--- config.mk ---
export PLATFORM = ihp-sg13g2
export DESIGN_NAME = fp_mul_sched
export DESIGN_NICKNAME = d
export VERILOG_FILES = /design/src/rtl/fp_mul_sched.sv
export SDC_FILE = /design/constraint.sdc
export NUM_CORES = 1
export LEC_CHECK = 0
export BUFFER_PORTS_ARGS = -buffer_cell sg13g2_buf_2
export CAP_MARGIN = 5
export CORE_ASPECT_RATIO = 1.2
export CORE_MARGIN = 35
export CORE_UTILIZATION = 30
export CTS_BUF_LIST = sg13g2_buf_2
export DETAILED_ROUTE_END_ITERATION = 8
export SYNTH_ARGS = -nofsm -noshare
export SYNTH_HDL_FRONTEND = slang
export SYNTH_SLANG_ARGS = --single-unit
--- constraint.sdc ---
create_clock -name clk -period 4.1 [get_ports clk]
set_input_delay 0.82 -clock clk [delete_from_list [all_inputs] [get_ports clk]]
set_output_delay 0.82 -clock clk [all_outputs]
set_load 0.05 [all_outputs]
--- src/rtl/fp_mul_sched.sv ---
// Round-robin scheduler sharing one fixed-latency fp_mul datapath between NREQ requesters.
// One operation in flight; operands are registered onto the multiplier and the result is returned to its owner.
module fp_mul_sched #(
    parameter int unsigned NREQ    = 2,
    parameter int unsigned MUL_LAT = 1
) (
    input  logic                 clk,
    input  logic                 rst,
    input  logic [NREQ-1:0]      req_valid,
    output logic [NREQ-1:0]      req_ready,
    input  logic [32*NREQ-1:0]   req_x,
    input  logic [32*NREQ-1:0]   req_y,
    input  logic [3*NREQ-1:0]    req_rm,
    output logic [NREQ-1:0]      rsp_valid,
    input  logic [NREQ-1:0]      rsp_ready,
    output logic [31:0]          rsp_z,
    output logic [4:0]           rsp_flags,
    output logic [31:0]          mul_x,
    output logic [31:0]          mul_y,
    output logic [2:0]           mul_rm,
    input  logic [31:0]          mul_z,
    input  logic [4:0]           mul_flags,
    output logic                 busy,
    output logic [15:0]          ops_done
);

    localparam int unsigned IDX_W = (NREQ > 1) ? $clog2(NREQ) : 1;
    localparam int unsigned CNT_W = 4;

    typedef enum logic [1:0] {
        IDLE = 2'd0,
        WAIT = 2'd1,
        RESP = 2'd2
    } state_e;

    state_e             state_q;
    logic [IDX_W-1:0]   rr_q;
    logic [IDX_W-1:0]   owner_q;
    logic [CNT_W-1:0]   cnt_q;
    logic [31:0]        mul_x_q;
    logic [31:0]        mul_y_q;
    logic [2:0]         mul_rm_q;
    logic [31:0]        rsp_z_q;
    logic [4:0]         rsp_flags_q;
    logic [NREQ-1:0]    rsp_valid_q;
    logic               busy_q;
    logic [15:0]        ops_done_q;

    logic               win_found;
    logic [IDX_W-1:0]   win_idx;
    logic [IDX_W-1:0]   cand_idx;
    int unsigned        cand;
    logic [31:0]        win_x;
    logic [31:0]        win_y;
    logic [2:0]         win_rm;
    logic [IDX_W-1:0]   rr_next;

    // Round-robin search: first valid requester at or above rr, wrapping modulo NREQ.
    always_comb begin
        win_found = 1'b0;
        win_idx   = '0;
        cand      = 0;
        cand_idx  = '0;
        for (int unsigned k = 0; k < NREQ; k++) begin
            cand = 32'(rr_q) + k;
            if (cand >= NREQ) begin
                cand = cand - NREQ;
            end
            cand_idx = IDX_W'(cand);
            if (!win_found && req_valid[cand_idx]) begin
                win_found = 1'b1;
                win_idx   = cand_idx;
            end
        end
    end

    always_comb begin
        win_x  = req_x[32*win_idx +: 32];
        win_y  = req_y[32*win_idx +: 32];
        win_rm = req_rm[3*win_idx +: 3];
    end

    always_comb begin
        rr_next = win_idx + IDX_W'(1);
        if (win_idx == IDX_W'(NREQ - 1)) begin
            rr_next = '0;
        end
    end

    // Grant is only offered in IDLE and is forced low while reset is held.
    always_comb begin
        req_ready = '0;
        if (!rst && state_q == IDLE && win_found) begin
            req_ready[win_idx] = 1'b1;
        end
    end

    always_ff @(posedge clk or posedge rst) begin
        if (rst) begin
            state_q     <= IDLE;
            rr_q        <= '0;
            owner_q     <= '0;
            cnt_q       <= '0;
            mul_x_q     <= '0;
            mul_y_q     <= '0;
            mul_rm_q    <= '0;
            rsp_z_q     <= '0;
            rsp_flags_q <= '0;
            rsp_valid_q <= '0;
            busy_q      <= 1'b0;
            ops_done_q  <= '0;
        end else begin
            case (state_q)
                IDLE: begin
                    if (win_found) begin
                        mul_x_q  <= win_x;
                        mul_y_q  <= win_y;
                        mul_rm_q <= win_rm;
                        owner_q  <= win_idx;
                        rr_q     <= rr_next;
                        cnt_q    <= CNT_W'(MUL_LAT - 1);
                        busy_q   <= 1'b1;
                        state_q  <= WAIT;
                    end
                end
                WAIT: begin
                    if (cnt_q == '0) begin
                        rsp_z_q     <= mul_z;
                        rsp_flags_q <= mul_flags;
                        rsp_valid_q <= NREQ'(1) << owner_q;
                        state_q     <= RESP;
                    end else begin
                        cnt_q <= cnt_q - CNT_W'(1);
                    end
                end
                RESP: begin
                    // Only the owner's ready bit can retire the response.
                    if (rsp_ready[owner_q]) begin
                        rsp_valid_q <= '0;
                        busy_q      <= 1'b0;
                        ops_done_q  <= ops_done_q + 16'd1;
                        state_q     <= IDLE;
                    end
                end
                default: begin
                    state_q <= IDLE;
                end
            endcase
        end
    end

    assign mul_x     = mul_x_q;
    assign mul_y     = mul_y_q;
    assign mul_rm    = mul_rm_q;
    assign rsp_z     = rsp_z_q;
    assign rsp_flags = rsp_flags_q;
    assign rsp_valid = rsp_valid_q;
    assign busy      = busy_q;
    assign ops_done  = ops_done_q;

endmodule

==> out/results.ini, run 1 <==
[clock_network]
clkTransAtPathRegs_ns = 0.05
clock_sinks = 131
holdBufCountCts = 0
cts_buffer_depth = 3
cts_tree = built
worstSkewPairLatency_ns = 0.43
cts_inserted_buffers = 49
postCtsSetupRepairBufs = 0
cts_resized = 0
cts-root-buf = buf_2
cts_htree_levels = 5

[die]
dieWidth_um = 239
die_h_um = 273
initial_core_util = 0.310
core-area_um2 = 33100
taps = 0
boundaryPins = 302
floorplan.rows = 52
fp.dieArea_um2 = 65100

[detailed_routing]
avgRoutedWirePerCell_um = 36.9
first_iter_violations = 311
vias = 4960
wl_metal2_um = 17900
dr.pass1.iters = 4
drt_wl_total_um = 32100
route.metal3.wl_um = 13600
route.metal4.wl_um = 585
ant_nets = 0
via_per_inst = 5.69
route.detailed.drc = 0

[global_routing]
grt_pass1_vias = 5221
grt_pass1_wl_um = 44400
antenna_found_initial = 0
grt_overflow = 0
grtUsageTotal = 0.0639
grt_max_degree = 17

[yosys]
syn_area_per_cell_um2 = 21.0
syn_area_um2 = 10300
ys_seq_area_frac = 0.626
yosysWarnings = 1
ys_seq_elements = 131
synthDistinctLibCells = 27
synth_flop_cell = dfrbpq_1
syn-num-nets = 666
netlist_instances = 489

[final_layout]
final_common_cell = buf_2
drive_gt1_frac = 0.408
design_area_um2 = 13400
syn2layout_area_growth_pct = 30.1
diodes = 0
layout.cells.most_common_list = 350 x buf_2, 138 x nand2_1, 131 x dfrbpq_1
nets = 1047

[power]
ir_drop_v = 0.00809
power_density_nw_per_um2 = 405
total_power_uw = 5400
leakage_uw = 1.31

[critical_path]
end_kind = output pin
path_cells = buf_2, nand2b_1, and3_1, and2_1, buf_2
cp.required_ns = 3.28
crit_path_start_kind = primary input
critPathKind = primary input to output pin
path_max_fanout = 7
path_common_cell = buf_2
critPathSlowestCell = and3_1
cp.arrival_ns = 1.47
critPathMaxStageDelay_ns = 0.25

[timing]
drv_fanout = 1
rsz0062_at_grt = false
tightestPinTransition_ns = 0.621
fmax_mhz = 436
setup_tns_ns = 0
setup_viol = 0
slew_headroom = 0.752
slew_violations = 0
setup_ws_ns = 1.81
holdWs_ns = 0.283
period_share = 0.559
finalHoldViolCount = 0
finalCriticalPeriod_ns = 2.29
fin_worst_skew_ns = 0.0206

[place]
port_buffers = 301
place_hpwl_um = 27100
dp_slack_ns = 1.77
place_congestion = 0.591
dpl_cell_area_um2 = 12900

[job]
cap_violations = 0

[status]
status = finished, violations left
violations = fanout limit

[hold_path]
hp-class = flip-flop to flip-flop

## synth_stat cells (all sizes together) (3+ instances only)
master | instances | area (um^2)
dfrbpq | 131 | 6420
and2 | 8 | 72.6
inv | 7 | 38.1
nand2 | 138 | 1000
and3 | 5 | 63.5
nand3 | 7 | 63.5
and4 | 3 | 43.5
buf | 35 | 566
nand4 | 9 | 98.0
nor2 | 4 | 36.3
o21ai | 11 | 99.8
a22oi | 67 | 727
mux2 | 38 | 691
xnor2 | 14 | 203
## power breakdown
part           internal [uW]  switching [uW]
combinational            686            1490
sequential              2480             183
clock                    237             321
## path summary, 6_finish.rpt
check | startpoint | end | slack (ns) | cells after the start
worst max-delay path | req_valid[0] | req_ready[1] | 1.81 | 5
max in group asynchronous | rst | mul_y[29] | 2.39 | 6
min in group asynchronous | rst | mul_y[1] | 0.76 | 2
worst max register to register | state_q[1] | mul_y[22] | 2.48 | 8
worst min register to register | mul_x[31] | mul_x[31] | 0.28 | 2
worst min-delay path | mul_x[31] | mul_x[31] | 0.28 | 2
## cell type report
cell class,instances,area [um^2]
fill,2076,19800
sequential,131,6420
multi-input combinational,316,3240
timing repair buffer,365,3200
clock buffer,49,445
inverter,7,38.1
clock inverter,3,16.3
## sequential cells by signal (all words and copies together) (netlist names)
name / flops
mul_rm: 3
mul_y: 32
owner_q: 1
state_q: 2
rsp_flags: 5
cnt_q: 4
rr_q: 1
ops_done: 16
rsp_z: 32
busy: 1
rsp_valid: 2
mul_x: 32
## per-layer routing
layer / vias up / share of wire / GRT usage
Metal3: 88 / 0.42 / 0.0980
Metal1: 2556 / - / -
Metal4: 0 / 0.018 / 0
Metal2: 2316 / 0.56 / 0.165
Metal5: - / 0 / 0
## critical path, delay by kind of cell
kind / cells / cell delay [ns]
buffers and inverters: 2 / 0.22
AND/OR/NAND/NOR: 3 / 0.43
## metrics by stage
step,utilization,instances
after floorplan,-,489
after global placement,0.389,819
after CTS,0.403,871
after detailed placement,0.389,819
after global routing,0.403,871
final,0.403,871
## logic make-up after synthesis
kind of cell | count (synthesis) | synth area share
buffers and inverters | 42 | 0.0589
xor gates and xnor gates | 16 | 0.0226
and+or+nand+nor | 181 | 0.142
DFF | 131 | 0.626
AOI/OAI and AO/OA | 81 | 0.0836
muxes | 38 | 0.0674
Note: power is estimated with default switching activity, not from simulation.
==> run 2: changes to the inputs <==
- clock period: 4.1 -> 2 ns (I/O delays scaled with it)
==> out/results.ini, run 2 (synthesized netlist as in run 1, its figures left out) <==
[timing]
fmax_mhz = 627
setup_ws_ns = 0.405
period_share = 0.798
drv_fanout = 1
rsz0062_at_grt = false
finalCriticalPeriod_ns = 1.60
tightestPinTransition_ns = 0.238
finalHoldViolCount = 0
fin_worst_skew_ns = 0.0172
setup_viol = 0
setup_tns_ns = 0
slew_violations = 0
slew_headroom = 0.905

[detailed_routing]
route.metal4.wl_um = 445
ant_nets = 0
wl_metal2_um = 17800
via_per_inst = 5.52
dr.pass1.iters = 4
vias = 4865
top_layer_used = Metal4
route.detailed.drc = 0
drt_wl_total_um = 32400
first_iter_violations = 265
avgRoutedWirePerCell_um = 36.8
route.metal3.wl_um = 14200

[place]
placed_cells = 830
port_buffers = 301
place_hpwl_um = 27400
place_congestion = 0.597
dp_slack_ns = 0.461

[critical_path]
cp.arrival_ns = 1.20
end_kind = output pin
r2r_slack_ns = 0.67
path_cells = nor2_2, and3_1, and2_1, buf_2
critPathKind = flip-flop to output pin
critPathMaxStageDelay_ns = 0.22
cp.required_ns = 1.60
crit_path_start_kind = flip-flop
r2r_cells = 7
timing.rr.end = mul_x[4]
rr_startpoint = state_q[1]
path_max_fanout = 4
critPathSlowestCell = dfrbpq_1

[die]
die_h_um = 273
initial_core_util = 0.310
boundaryPins = 302
fp.dieArea_um2 = 65100
core-area_um2 = 33100
dieWidth_um = 239
floorplan.rows = 52
taps = 0

[global_routing]
grt_overflow = 0
grt_pass1_wl_um = 44000
antenna_found_initial = 0
grt_max_degree = 17
grt_pass1_vias = 5133
grtUsageTotal = 0.0640

[clock_network]
holdBufCountCts = 0
cts_htree_levels = 5
clock_sinks = 131
cts_resized = 0
postCtsSetupRepairBufs = 0
cts-root-buf = buf_2
clkTransAtPathRegs_ns = 0.07
cts_inserted_buffers = 49
cts_buffer_depth = 3
worstSkewPairLatency_ns = 0.42
cts_tree = built

[hold_path]
timing.hold.worst_endpoint = mul_y[21]
hp-start = req_y[53]
holdPathStages = 3
hp-class = primary input to flip-flop

[power]
leakage_uw = 1.30
power_density_nw_per_um2 = 825
ir_drop_v = 0.00872

[final_layout]
nets = 1058
drive_gt1_frac = 0.410
fill_cells = 2082
seq_area_um2 = 6420
final_cell_count_no_fill = 882
syn2layout_area_growth_pct = 31.0
final_common_cell = buf_2
diodes = 0
multi_input_area_um2 = 3240
layout.cells.most_common_list = 356 x buf_2, 138 x nand2_1, 131 x dfrbpq_1

[status]
status = finished, violations left
violations = fanout limit

[job]
cap_violations = 0

run 2: cell count changes in the layout (fill, tap and decap cells not counted):
cell / change
inv_1: -1
buf_1: +5
inv_4: +1
buf_2: +6
run 2: worst max path at each step:
| stage | endpoint | cells past startpoint | from |
|---|---|---|---|
| final | req_ready[1] | 4 | state_q[1] |
| after global routing | req_ready[1] | 4 | state_q[1] |
| after CTS | req_ready[1] | 4 | state_q[1] |
| after detailed placement | mul_x[8] | 8 | req_valid[0] |
| after global placement | mul_x[4] | 8 | req_valid[0] |
| after floorplan | req_ready[0] | 2 | rst |
run 2: area by class of cell:
type                            instances  area share
Clock inverter                          3     0.00121
Clock buffer                           49      0.0331
Timing Repair Buffer                  376       0.244
Inverter                                7     0.00324
Sequential cell                       131       0.477
Multi-Input combinational cell        316       0.241
run 2: power breakdown:
group / internal, uW / total (uW) / switching [uW]
Clock: 485 / 1140 / 650
Sequential: 5090 / 5470 / 372
Combinational: 1430 / 4500 / 3070
Total: 7000 / 11100 / 4090
run 2: through the flow:
stage	area (um^2)	total power [uW]	utilization	hold WS, ns
floorplan	10300	8730	-	0.276
global placement	13000	10000	0.392	0.269
detailed placement	13000	10100	0.392	0.272
CTS	13400	11200	0.406	0.125
global route	13400	11700	0.406	0.0706
finish	13400	11100	0.406	0.161
run 2: worst max-delay path: cells and delay by family, from the launching register on:
kind	cells	cell delay [ns]
buf+inv	1	0.17
flops	1	0.22
simple gates	3	0.38
run 2: layer usage:
metal	vias up	track usage
Metal1	2573	-
Metal4	0	0
Metal3	53	0.102
Metal5	-	0
Metal2	2239	0.160
==> run 3: changes to the inputs <==
- ABC_AREA: default -> 1
- clock period: 2 -> 1.55 ns (I/O delays scaled with it)
==> out/results.ini, run 3 <==
[status]
status = finished, violations left
violations = fanout limit

[yosys]
syn_area_per_cell_um2 = 18.4
synthDistinctLibCells = 21
synthDominantCellAreaShare = 0.630
syn_area_um2 = 10200
netlist_instances = 554
ys_seq_area_frac = 0.630
synth_top_cell_by_area = dfrbpq_1
syn-num-nets = 731
yosys-top-cells-area = dfrbpq_1 63%, nand2_1 13%, mux2_1 6.8%
yosysWarnings = 1
synth_flop_cell = dfrbpq_1
ys_seq_elements = 131
yosysMostFrequentCell = nand2_1
synth_common_cells = 186 x nand2_1, 131 x dfrbpq_1, 64 x nand3_1

[final_layout]
design_area_um2 = 15700
nets = 1238
diodes = 0
syn2layout_area_growth_pct = 53.6
final_common_cell = buf_2
drive_gt1_frac = 0.362
fill_cells = 1907
layout.cells.most_common_list = 361 x buf_2, 186 x nand2_1, 129 x dfrbpq_1

[timing]
fin_worst_skew_ns = 0.0165
slew_headroom = 0.900
slew_violations = 0
finalHoldViolCount = 0
period_share = 0.948
rsz0062_at_grt = true
tightestPinTransition_ns = 0.251
setup_tns_ns = 0
drv_fanout = 1
fmax_mhz = 681
finalCriticalPeriod_ns = 1.47
setup_viol = 0

[die]
initial_core_util = 0.309
boundaryPins = 302
die_h_um = 272
taps = 0
core-area_um2 = 33000
dieWidth_um = 238
fp.dieArea_um2 = 64800
floorplan.rows = 52

[place]
port_buffers = 301
place_hpwl_um = 28000
dpl_cell_area_um2 = 13300
place_congestion = 0.614

[detailed_routing]
via_per_inst = 5.39
route.metal4.wl_um = 983
vias = 5724
dr.pass1.iters = 4
first_iter_violations = 335
route.detailed.drc = 0
ant_nets = 0
route.metal3.wl_um = 16800
avgRoutedWirePerCell_um = 34.2
wl_metal2_um = 18500
drt_wl_total_um = 36300

[critical_path]
r2r_cells = 9
critPathKind = flip-flop to output pin
path_max_fanout = 3
cp.arrival_ns = 1.16
cp.required_ns = 1.24
crit_path_start_kind = flip-flop
end_kind = output pin

[global_routing]
grt_pass1_wl_um = 45600
grt_pass1_vias = 5416
grtUsageTotal = 0.0661
antenna_found_initial = 0
grt_overflow = 0
grt_max_degree = 17

[clock_network]
clock_sinks = 131
clkTransAtPathRegs_ns = 0.06
cts-root-buf = buf_2
cts_inserted_buffers = 49
worstSkewPairLatency_ns = 0.43
cts_tree = built
cts_buffer_depth = 3
cts_htree_levels = 5

[power]
ir_drop_v = 0.0195
power_density_nw_per_um2 = 938
leakage_uw = 1.21

[hold_path]
hp-class = primary input to flip-flop
holdPathStages = 3

[job]
cap_violations = 0

run 3: cell types whose count changed in the layout (fill, tap and decap cells not counted), moves of 6 or more:
cell | before | now
nor2_1 | 2 | 8
dlygate4sd3_1 | 0 | 110
a22oi_1 | 67 | 11
inv_1 | 9 | 31
buf_1 | 69 | 55
nand3_1 | 7 | 64
nand4_1 | 9 | 1
nor2b_1 | 0 | 7
nand2_1 | 138 | 186
and2_1 | 8 | 0
run 3: cell type report:
class,instances,area (um^2),area share
clock buffer,49,445,0.0284
clock inverter,3,16.3,0.00104
inverter,31,178,0.0114
multi-input combinational,363,3410,0.218
sequential,131,6420,0.410
timing repair buffer,485,5190,0.331
run 3: timing repair:
| item | in CTS | in global routing |
|---|---|---|
| hold buffers | 0 | 110 |
| hold endpoints to repair | 0 | 75 |
| resized for setup | 12 | 1 |
| setup endpoints to repair | 2 | 2 |
| setup buffers | 4 | 2 |
| cloned | 0 | 0 |
| pin swaps | 1 | 3 |
run 3: cell families (layout without fill, tap and decap cells):
logic type,after synthesis,after routing,synth area share
AND/OR/NAND/NOR,279,279,0.215
flip-flops,131,131,0.630
buffers and inverters,60,568,0.0374
multiplexers,38,38,0.0677
AO/OA/AOI/OAI,33,33,0.0317
XOR/XNOR,13,13,0.0185
run 3: where the power goes:
| part | switching [uW] | internal, uW | total (uW) |
|---|---|---|---|
| Combinational | 4070 | 2070 | 6140 |
| Sequential | 485 | 6600 | 7090 |
| Clock | 832 | 626 | 1460 |
run 3: final timing paths:
path	startpoint	endpoint	slack (ns)
max in group asynchronous	rst	rsp_z[26]	0.95
hold reg to reg	cnt_q[3]	cnt_q[3]	0.27
min in group asynchronous	rst	mul_x[30]	0.24
hold / removal	req_y[54]	mul_y[22]	0.07
setup reg to reg	state_q[0]	mul_x[21]	0.12
setup / recovery	state_q[0]	req_ready[0]	0.08
run 3: metrics by stage:
stage	util	cells	setup slack [ns]	hold slack [ns]	power, uW
after floorplan	-	554	0.0581	0.249	10900
after global placement	0.403	894	0.237	0.268	13000
final	0.474	1062	0.0812	0.0661	14700
after global routing	0.474	1062	-0.101	-0.00258	15400
after detailed placement	0.403	894	0.205	0.264	13000
after CTS	0.419	950	0.0112	0.0157	14600
run 3: routing by layer:
metal | up-vias | share of wire | GRT usage
Metal1 | 2913 | - | -
Metal4 | 0 | 0.027 | 0
Metal3 | 135 | 0.46 | 0.117
Metal5 | - | 0 | 0
Metal2 | 2676 | 0.51 | 0.151
run 3: critical path: stages, from the launching register on:
cell	delay, ns
dfrbpq_2	0.20
nor2_2	0.08
o21ai_1	0.12
nor2_2	0.11
inv_2	0.05
nor2_2	0.06
buf_8	0.10
